===== src/rtl/sample_mem_reader.sv =====
// Sample memory read walker: issues synchronous reads over 0..DEPTH-1 (wrapping) and
// buffers returned words in a small prefetch FIFO for a valid/ready consumer.
//
// state | meaning
// IDLE  | not streaming; FIFO, in-flight pipe and next address held cleared
// RUN   | issuing reads while buffered + in-flight words stay below FIFO_DEPTH
module sample_mem_reader #(
  parameter int ADDR_W     = 16,
  parameter int DATA_W     = 16,
  parameter int DEPTH      = 62500,
  parameter int RD_LAT     = 1,
  parameter int FIFO_DEPTH = 4
) (
  input  logic              clock,
  input  logic              reset_n,
  input  logic              enable,
  output logic              mem_rd_en,
  output logic [ADDR_W-1:0] mem_addr,
  input  logic [DATA_W-1:0] mem_rdata,
  output logic [DATA_W-1:0] sample_data,
  output logic              sample_last,
  output logic              sample_valid,
  input  logic              sample_ready,
  output logic              frame_done
);

  localparam int PW = (FIFO_DEPTH > 1) ? $clog2(FIFO_DEPTH) : 1;
  localparam int CW = $clog2(FIFO_DEPTH + 1);
  localparam logic [ADDR_W-1:0] LAST_ADDR = ADDR_W'(DEPTH - 1);

  typedef enum logic {IDLE, RUN} state_t;

  state_t            state;
  logic [DATA_W-1:0] fifo_data [FIFO_DEPTH];
  logic [FIFO_DEPTH-1:0] fifo_last;
  logic [PW-1:0]     rd_ptr, wr_ptr;
  logic [CW-1:0]     count;
  logic [RD_LAT-1:0] vpipe, lpipe;
  logic [ADDR_W-1:0] next_addr;
  logic              pop, push, issue;
  int                outstanding;

  function automatic logic [PW-1:0] ptr_inc(input logic [PW-1:0] p);
    return (p == PW'(FIFO_DEPTH - 1)) ? '0 : p + 1'b1;
  endfunction

  assign sample_valid = (count != '0);
  assign sample_data  = fifo_data[rd_ptr];
  assign sample_last  = sample_valid & fifo_last[rd_ptr];

  // Outstanding counts words buffered plus reads still travelling through memory.
  always_comb begin
    pop         = sample_valid & sample_ready;
    push        = vpipe[RD_LAT-1] & (state == RUN);
    outstanding = int'(count) + int'(mem_rd_en) + $countones(vpipe) - int'(pop);
    issue       = enable & (outstanding < FIFO_DEPTH);
  end

  always_ff @(posedge clock) begin
    if (!reset_n) begin
      state      <= IDLE;
      mem_rd_en  <= 1'b0;
      mem_addr   <= '0;
      next_addr  <= '0;
      rd_ptr     <= '0;
      wr_ptr     <= '0;
      count      <= '0;
      vpipe      <= '0;
      lpipe      <= '0;
      frame_done <= 1'b0;
    end else begin
      frame_done <= pop & sample_last;
      if (!enable) begin
        state     <= IDLE;
        mem_rd_en <= 1'b0;
        next_addr <= '0;
        rd_ptr    <= '0;
        wr_ptr    <= '0;
        count     <= '0;
        vpipe     <= '0;
        lpipe     <= '0;
      end else begin
        state     <= RUN;
        mem_rd_en <= issue;
        if (issue) begin
          mem_addr  <= next_addr;
          next_addr <= (next_addr == LAST_ADDR) ? '0 : next_addr + 1'b1;
        end
        vpipe[0] <= mem_rd_en;
        lpipe[0] <= (mem_addr == LAST_ADDR);
        for (int i = 1; i < RD_LAT; i++) begin
          vpipe[i] <= vpipe[i-1];
          lpipe[i] <= lpipe[i-1];
        end
        if (push) begin
          fifo_data[wr_ptr] <= mem_rdata;
          fifo_last[wr_ptr] <= lpipe[RD_LAT-1];
          wr_ptr            <= ptr_inc(wr_ptr);
        end
        if (pop)
          rd_ptr <= ptr_inc(rd_ptr);
        if (push && !pop)
          count <= count + 1'b1;
        else if (pop && !push)
          count <= count - 1'b1;
      end
    end
  end

endmodule


===== config.mk =====
export PLATFORM = asap7
export DESIGN_NAME = sample_mem_reader
export DESIGN_NICKNAME = d
export VERILOG_FILES = /design/src/rtl/sample_mem_reader.sv
export SDC_FILE = /design/constraint.sdc
export NUM_CORES = 1
export LEC_CHECK = 0
export ABC_AREA = 1
export BUFFER_PORTS_ARGS = -buffer_cell BUFx4_ASAP7_75t_R
export CAP_MARGIN = 15
export CORE_AREA = 2 2 16.9 17.1
export CORNER = BC
export DETAILED_ROUTE_END_ITERATION = 10
export DIE_AREA = 0 0 18.9 19.1
export SETUP_SLACK_MARGIN = 50.0
export SLEW_MARGIN = 20
export SYNTH_ARGS = -nofsm -noshare
export SYNTH_HDL_FRONTEND = slang
export SYNTH_SLANG_ARGS = --single-unit
export TNS_END_PERCENT = 20

===== constraint.sdc =====
# times in ps, capacitances in fF
create_clock -name clock -period 210 [get_ports clock]
set_input_delay 63 -clock clock [delete_from_list [all_inputs] [get_ports clock]]
set_output_delay 63 -clock clock [all_outputs]
set_load 1 [all_outputs]

==> flow_summary.yaml, run 1 <==
outcome:
  status: "complete, but fails checks"
  violations: "setup timing"
finish:
  design_area_um2: 102
  n_antenna_cell: 0
  layout_commonest_cell: "AO21x1"
  drive_above_1_share: 0.410
  post-route-util: 0.465
  final_cells: 827
  layout_common_cells: "123 x AO21x1, 111 x DFFHQNx1, 46 x BUFx3"
  nets: 727
  syn_to_final_growth_pct: 34.1
route:
  first_pass_iters: 3
  post_drt_wl_per_cell_um: 1.88
  first_iter_violations: 60
  postRouteAntennaNets: 0
  routed_wl_mm: 1.56
  vias: 5288
  via_per_inst: 6.39
  drc: 0
power:
  leakage_nw: 75.9
  peakVddDrop_uv: 8060
  p_total_mw: 2.32
  powerDensity_nw_per_um2: 22700
placement:
  dp.cells: 766
  io_buffers: 55
  place_area_um2: 87.0
  hpwl_mm: 1.09
  place.gp.congestion: 0.532
clock_network:
  cts_buffers: 17
  clk_latency_ps: 62
  cts_tree: "done"
  clock_sinks: 114
  clockRootBuffer: "BUFx4"
  clk_pin_slew_ps: 11
  clockBufferDepth: 2
  ctsHtreeMaxLevel: 4
grt:
  track_usage: 0.0529
  grt_pass1_wl_mm: 2.49
  grt_pass1_vias: 5163
  grt_overflow_total: 0
  grt_max_degree: 33
floorplanning:
  io_pins: 56
  die_w_um: 18.9
  dieHeight_um: 19.1
  start_util: 0.347
  die_area_um2: 361
  core-area_um2: 220
  row_count: 55
yosys:
  ys_types: 29
  synth-warning-count: 1
  syn_inst: 592
  netlist_area_um2: 76.3
  synth_flop_cell: "DFFHQNx1"
  synth_area_leaders: "DFFHQNx1 44%, AO21x1 14%, NAND2x1 8.3%"
  synth_top_area_cell: "DFFHQNx1"
  synth_top_area_share: 0.436
  ys_seq_area_frac: 0.436
  syn_avg_cell_area_um2: 0.129
  synthArstFlopShare: 0
  ys_ff_latch: 114
  syn_nets: 613
critical_path:
  timing.rr.end: "count[2]"
  r2r_setup_slack_ps: 0.9
  reg2reg_from: "count[1]"
  critPathKind: "reg2out"
  critPathArrivalTime_ps: 199
  reg2reg_depth: 12
  crit_required_ps: 147
  critPathMaxFanout: 5
  critPathLaunchType: "register"
  cp-end-kind: "output port"
job:
  drv_cap: 0
min_path:
  hold-path-cell-count: 2
  min_path_type: "in2reg"
  min_from: "mem_rdata[1]"
  min_to: "fifo_data[1][1]"
timing:
  setup_viol: 18
  tightest_slew_ps: 88.6
  slew_violations: 0
  min_period_over_period: 1.25
  period_needed_ps: 262
  worst_slack_ps: -52.1
  max-slew-margin-rel: 0.723
  fin_skew_ps: 3.51
  hold_viol_final: 0
  grt_setup_unrepaired: "yes"
  fmax_mhz: 3820
[Yosys cell counts, types with 3 or more instances]
cell type    n
INVx1       46
AO21x1     123
AOI21x1     33
AND4x1       7
BUFx2       28
NAND2x1     72
AOI22x1      3
NAND3x1      3
OA21x2      41
INVx2        3
OR4x1        4
AND3x1      12
BUFx3        5
OAI21x1      5
AND2x2      12
DFFHQNx1   114
NOR2x1      57
NOR3x1       9
BUFx6f       3
[routing by layer]
metal	wire length, µm	share of wire	up-vias	global-route usage
M5	51	0.033	2	0.0172
M6	0	0	0	0
M4	100	0.064	46	0.0197
M3	781	0.50	210	0.107
M2	622	0.40	2844	0.113
M1	-	-	2186	-
M7	0	0	-	0
[where the power goes]
group / total (mW) / leakage [nW] / switching, mW / internal [mW]
registers: 0.904 / 16.5 / 0.0348 / 0.869
clock network: 1.15 / 5.86 / 0.357 / 0.798
logic: 0.266 / 53.5 / 0.107 / 0.160
[flip-flops by register name (all words and copies together), names as in the netlist, named ones only]
signal and count:
fifo_data 64, mem_addr 16, next_addr 16, fifo_last 4, count 3, rd_ptr 2
wr_ptr 2, frame_done 1, lpipe 1, mem_rd_en 1, state 1, vpipe 1
[cell type report]
| class | count | area [µm²] |
|---|---|---|
| fillers | 1025 | 117 |
| inverters | 49 | 2.33 |
| well taps | 110 | 3.21 |
| multi-input cells | 393 | 42.1 |
| clock inverters | 4 | 0.292 |
| clock buffers | 26 | 5.85 |
| flip-flops and latches | 114 | 33.3 |
| repair buffers | 131 | 15.2 |
[what timing repair did]
item	CTS	global route
pin swaps	62	60
cloned	1	3
setup endpoints to repair	139	143
hold buffers	0	0
setup buffers	19	8
resized for setup	98	42
[per-stage QoR]
step | TNS, ps | setup WS (ps) | hold slack [ps]
CTS | -862 | -52.8 | 21.6
floorplan | 0 | 2.40 | 35.1
global route | -1001 | -60.4 | 19.8
finish | -839 | -52.1 | 23.0
detailed placement | -17.6 | -3.81 | 36.5
global placement | -9.04 | -3.80 | 36.0
[how the worst max path moves through the flow]
stage	slack, ps	from	end
after global placement	-4	sample_ready	next_addr[8]
after floorplan	2	count[1]	count[2]
after CTS	-53	register	sample_data[2]
final	-52	register	sample_data[5]
after global routing	-60	register	sample_data[1]
after detailed placement	-4	sample_ready	next_addr[8]
[critical path, cell delays in order, from the launching register on]
cell      delay [ps]
DFFHQNx1          44
INVx2             15
BUFx3             19
AO21x1            16
AO21x1            17
NAND2x1            9
BUFx4             18
[kinds of logic after synthesis]
group	count (synthesis)	share of synthesized area
AOI/OAI and AO/OA	206	0.262
xor gates and xnor gates	2	0.00420
adders and majority gates	1	0.00268
buffers and inverters	85	0.0669
DFF	114	0.436
and+or+nand+nor	184	0.228
Note: power is estimated with default switching activity, not from simulation.
==> run 2, diff against run 1 <==
- SETUP_SLACK_MARGIN: 50.0 -> not set
==> run 2 against run 1 <==
The flow still finishes with violations (setup timing). Routed wire length decreased by 4.4%. Critical path type unchanged. Setup slack got worse by 3.8 ps. Combinational power shrank 14%. Die area stayed put. Sequential share of layout area rose by 2.9 points. Core utilization fell by 3.8 points. Final area down 8.3%. Clock skew shrank 0.35 ps. Final cell count down 3.7%. Critical path depth decreased by 1. Hold slack worse by 0.23 ps.
==> flow_summary.yaml, run 2 (same netlist as run 1, synthesis figures left out) <==
outcome:
  status: "complete, but fails checks"
  violations: "setup timing"
clock_network:
  ctsHtreeMaxLevel: 4
  clockBufferDepth: 2
  clockRootBuffer: "BUFx4"
  cts_tree: "done"
  clk_pin_slew_ps: 12
  clock_sinks: 114
  cts-hold-fix-buffers: 0
  cts_buffers: 17
  clk_latency_ps: 61
placement:
  dp.cells: 763
  hpwl_mm: 1.06
  io_buffers: 55
  place_ws_ps: -5.26
  place.gp.congestion: 0.523
route:
  first_iter_violations: 126
  vias: 5097
  route.m4.wl_um: 108
  first_pass_iters: 4
  routed_wl_mm: 1.49
  postRouteAntennaNets: 0
  wl_m2_um: 607
  wl_m3_um: 728
  drc: 0
  post_drt_wl_per_cell_um: 1.87
  via_per_inst: 6.40
timing:
  setup_viol: 18
  max-slew-margin-rel: 0.724
  period_needed_ps: 266
  tightest_slew_ps: 88.4
  holdWs_ps: 22.8
  fmax_mhz: 3760
  tns_ps: -887
  slew_violations: 0
  fin_skew_ps: 3.15
  grt_setup_unrepaired: "yes"
  worst_slack_ps: -55.9
  hold_viol_final: 0
  min_period_over_period: 1.27
critical_path:
  critPathKind: "reg2out"
  max_stage_delay_ps: 43
  crit_path_top_delay_cell: "DFFHQNx1"
  critPathArrivalTime_ps: 203
  crit_top_cell: "AO21x1"
  critPathMaxFanout: 32
  crit_required_ps: 147
  cp-end-kind: "output port"
  critPathLaunchType: "register"
  path_cells: "BUFx10, AO21x1, AO21x1, NAND2x1, BUFx4"
power:
  peakVddDrop_uv: 8340
  p_seq_frac: 0.375
  p_switching_mw: 0.483
  intPower_mw: 1.91
  powerDensity_nw_per_um2: 25500
  p_total_mw: 2.39
  switching_share: 0.202
  power_frac_comb: 0.096
  clock_power_share: 0.529
  leakage_nw: 64.3
finish:
  largest_register: "fifo_data"
  layout_common_cells: "123 x AO21x1, 112 x DFFHQNx1, 72 x NAND2x1"
  n_antenna_cell: 0
  largestRegisters: "fifo_data: 64 flops, mem_addr: 16 flops, next_addr: 16 flops"
  syn_to_final_growth_pct: 23.0
  nets: 694
  largest_reg_flops: 64
  final_cells: 796
  layout_commonest_cell: "AO21x1"
  drive_above_1_share: 0.287
floorplanning:
  core-area_um2: 220
  start_util: 0.347
  io_pins: 56
  die_area_um2: 361
  die_w_um: 18.9
  dieHeight_um: 19.1
  row_count: 55
grt:
  track_usage: 0.0507
  grt_pass1_vias: 4900
  grt_overflow_total: 0
  grt_pass1_wl_mm: 2.41
  grt_max_degree: 33
min_path:
  min_path_type: "in2reg"
job:
  drv_cap: 0
-- run 2: cell count changes in the layout (fill, tap and decap cells not counted), moves of 18 or more --
| cell | before | now |
|---|---|---|
| BUFx3 | 46 | 28 |
| BUFx4 | 29 | 50 |
| BUFx4f | 27 | 8 |
| NAND2x1 | 45 | 72 |
| NAND2x2 | 29 | 2 |
| NOR2x1 | 29 | 57 |
| NOR2x2 | 29 | 1 |
-- run 2: per-stage QoR --
stage	area, µm²	util
global route	93.8	0.427
finish	93.8	0.427
floorplan	76.4	-
CTS	93.8	0.427
detailed placement	86.7	0.395
global placement	86.7	0.395
-- run 2: layout make-up --
| type | count | area, µm² |
|---|---|---|
| fill | 1010 | 126 |
| timing repair buffer | 98 | 10.3 |
| inverter | 49 | 2.22 |
| sequential | 114 | 33.3 |
| clock buffer | 31 | 6.74 |
| clock inverter | 1 | 0.0729 |
| tap | 110 | 3.21 |
| multi-input combinational | 393 | 38.0 |
-- run 2: final timing paths --
| check | slack (ps) | to | depth (start not counted) | start |
|---|---|---|---|---|
| worst max-delay path | -56 | sample_data[8] | 5 | register |
| worst min-delay path | 23 | fifo_data[0][3] | 2 | mem_rdata[3] |
| worst max register to register | 15 | count[2] | 10 | count[1] |
| worst min register to register | 36 | mem_addr[10] | 1 | mem_addr[10] |
-- run 2: per-layer routing --
layer  share of wire  vias to the layer above  GRT usage
M7                 0                        -          0
M6                 0                        0          0
M5             0.029                        0     0.0132
M4             0.073                       45     0.0212
M3              0.49                      199      0.102
M2              0.41                     2728      0.110
M1                 -                     2125          -
-- run 2: what timing repair did --
action | CTS | global route
setup buffers | 0 | 0
pin swaps | 10 | 2
gates resized for setup | 10 | 2
endpoints found under the setup margin | 18 | 18
gates cloned | 1 | 0
-- run 2: power groups by stage --
stage / sequential [mW] / combinational (mW) / clock (mW)
floorplan: 0.918 / 0.148 / 0
global placement: 0.920 / 0.229 / 0
detailed placement: 0.920 / 0.231 / 0
CTS: 0.896 / 0.233 / 1.28
global route: 0.897 / 0.242 / 1.30
finish: 0.895 / 0.230 / 1.26
-- run 2: critical path: cells and delay by family, from the launching register on --
kind / cells / cell delay (ps)
compound gates: 2 / 38
buf+inv: 2 / 43
flops: 1 / 43
simple gates: 1 / 10
==> run 3, diff against run 2 <==
- SETUP_SLACK_MARGIN: not set -> 10.0
==> run 3 against run 2 <==
The run still ends with setup timing unresolved. Core utilization decreased by 0.59 points. Combinational power is essentially flat. Power fell by 13%. First-iteration DRC count is 25% lower. Sequential power hardly changed. Maximum frequency increased by 1.2%. Register-to-register slack worse by 4 ps. Sequential cell count unchanged. Routed wire length decreased by 1.9%.
==> flow_summary.yaml, run 3 (same netlist as run 1, synthesis figures left out) <==
outcome:
  status: "complete, but fails checks"
  violations: "setup timing"
critical_path:
  crit_path_top_delay_cell: "DFFHQNx1"
  crit_top_cell: "AO21x1"
  critPathMaxFanout: 32
  critPathArrivalTime_ps: 200
  critPathBufInv: 2
  path_cells: "BUFx10, AO21x1, AO21x1, NAND2x1, BUFx4"
  critPathTopFamily: "buffers and inverters"
  critPathKind: "reg2out"
  crit_required_ps: 147
  cp-end-kind: "output port"
  max_stage_delay_ps: 43
  critPathLaunchType: "register"
floorplanning:
  die_area_um2: 361
  dieHeight_um: 19.1
  die_w_um: 18.9
  start_util: 0.347
  core-area_um2: 220
  row_count: 55
  io_pins: 56
clock_network:
  clk_pin_slew_ps: 11
  clock_sinks: 114
  cts_tree: "done"
  ctsHtreeMaxLevel: 4
  cts_buffers: 17
  clockBufferDepth: 2
  clockRootBuffer: "BUFx4"
  clk_latency_ps: 62
  cts-hold-fix-buffers: 0
placement:
  io_buffers: 55
  place_area_um2: 86.7
  hpwl_mm: 1.07
  place.gp.congestion: 0.531
timing:
  grt_setup_unrepaired: "yes"
  slew_violations: 0
  setup_viol: 18
  max-slew-margin-rel: 0.736
  hold_viol_final: 0
  worst_slack_ps: -52.8
  fin_skew_ps: 5.04
  min_period_over_period: 1.25
  tightest_slew_ps: 84.6
  period_needed_ps: 263
  fmax_mhz: 3810
  holdWs_ps: 20.7
finish:
  largestRegisters: "fifo_data: 64 flops, mem_addr: 16 flops, next_addr: 16 flops"
  nets: 697
  largest_reg_flops: 64
  design_area_um2: 92.5
  layout_common_cells: "123 x AO21x1, 111 x DFFHQNx1, 72 x NAND2x1"
  n_antenna_cell: 0
  layout_commonest_cell: "AO21x1"
  multi_input_area_um2: 38.0
  ff_latch_area_um2: 33.3
  drive_above_1_share: 0.293
  fillers: 1027
  largest_register: "fifo_data"
  syn_to_final_growth_pct: 21.3
job:
  drv_cap: 0
power:
  peakVddDrop_uv: 6720
  leakage_nw: 62.9
  p_total_mw: 2.09
  powerDensity_nw_per_um2: 22600
route:
  via_per_inst: 6.30
  drc: 0
  vias: 5032
  routed_wl_mm: 1.46
  first_pass_iters: 2
  post_drt_wl_per_cell_um: 1.83
  postRouteAntennaNets: 0
  first_iter_violations: 95
grt:
  grt_pass1_wl_mm: 2.39
  grt_overflow_total: 0
  track_usage: 0.0503
  grt_max_degree: 33
  grt_pass1_vias: 4859
min_path:
  min_path_type: "in2reg"
run 3: cell count changes in the layout (fill, tap and decap cells not counted), sizes merged:
cell | previous run | this run
BUF | 129 | 123
INV | 50 | 59
run 3: timing repair:
action	4_1_cts	5_1_grt
setup buffers	2	2
pin swaps	6	4
setup endpoints to repair	19	36
gates resized for setup	4	18
hold endpoints to repair	0	0
run 3: cell type report:
| class | instances | share of cell area |
|---|---|---|
| clock buffers | 22 | 0.0452 |
| clock inverters | 10 | 0.00961 |
| inverters | 49 | 0.0241 |
| multi-input cells | 393 | 0.411 |
| flip-flops and latches | 114 | 0.360 |
| well taps | 110 | 0.0347 |
| repair buffers | 101 | 0.116 |
run 3: worst paths after layout:
| kind | startpoint | to | slack (ps) | cells past startpoint |
|---|---|---|---|---|
| worst max-delay path | register | sample_data[8] | -53 | 5 |
| worst min-delay path | sample_ready | frame_done | 21 | 2 |
| worst max register to register | count[1] | count[2] | 11 | 10 |
| worst min register to register | mem_addr[1] | mem_addr[1] | 37 | 1 |
run 3: per-layer routing:
| layer | routed length, µm | track usage | part of all wire |
|---|---|---|---|
| M2 | 637 | 0.112 | 0.44 |
| M3 | 698 | 0.0992 | 0.48 |
| M4 | 84 | 0.0183 | 0.058 |
| M7 | 0 | 0 | 0 |
| M5 | 38 | 0.0153 | 0.026 |
| M6 | 0 | 0 | 0 |
run 3: power by group:
group	switching [mW]	internal [mW]
sequential	0.0274	0.868
combinational	0.0951	0.135
clock	0.386	0.578
run 3: per-stage QoR:
| step | setup TNS (ps) | util | instances | setup slack [ps] |
|---|---|---|---|---|
| 2_1_floorplan | 0 | - | 592 | 2.39 |
| 3_3_place_gp | -21.4 | 0.395 | 763 | -2.46 |
| 6_report | -868 | 0.421 | 799 | -52.8 |
| 3_5_place_dp | -48.1 | 0.395 | 763 | -3.89 |
| 5_1_grt | -990 | 0.421 | 799 | -59.8 |
| 4_1_cts | -887 | 0.419 | 797 | -52.9 |
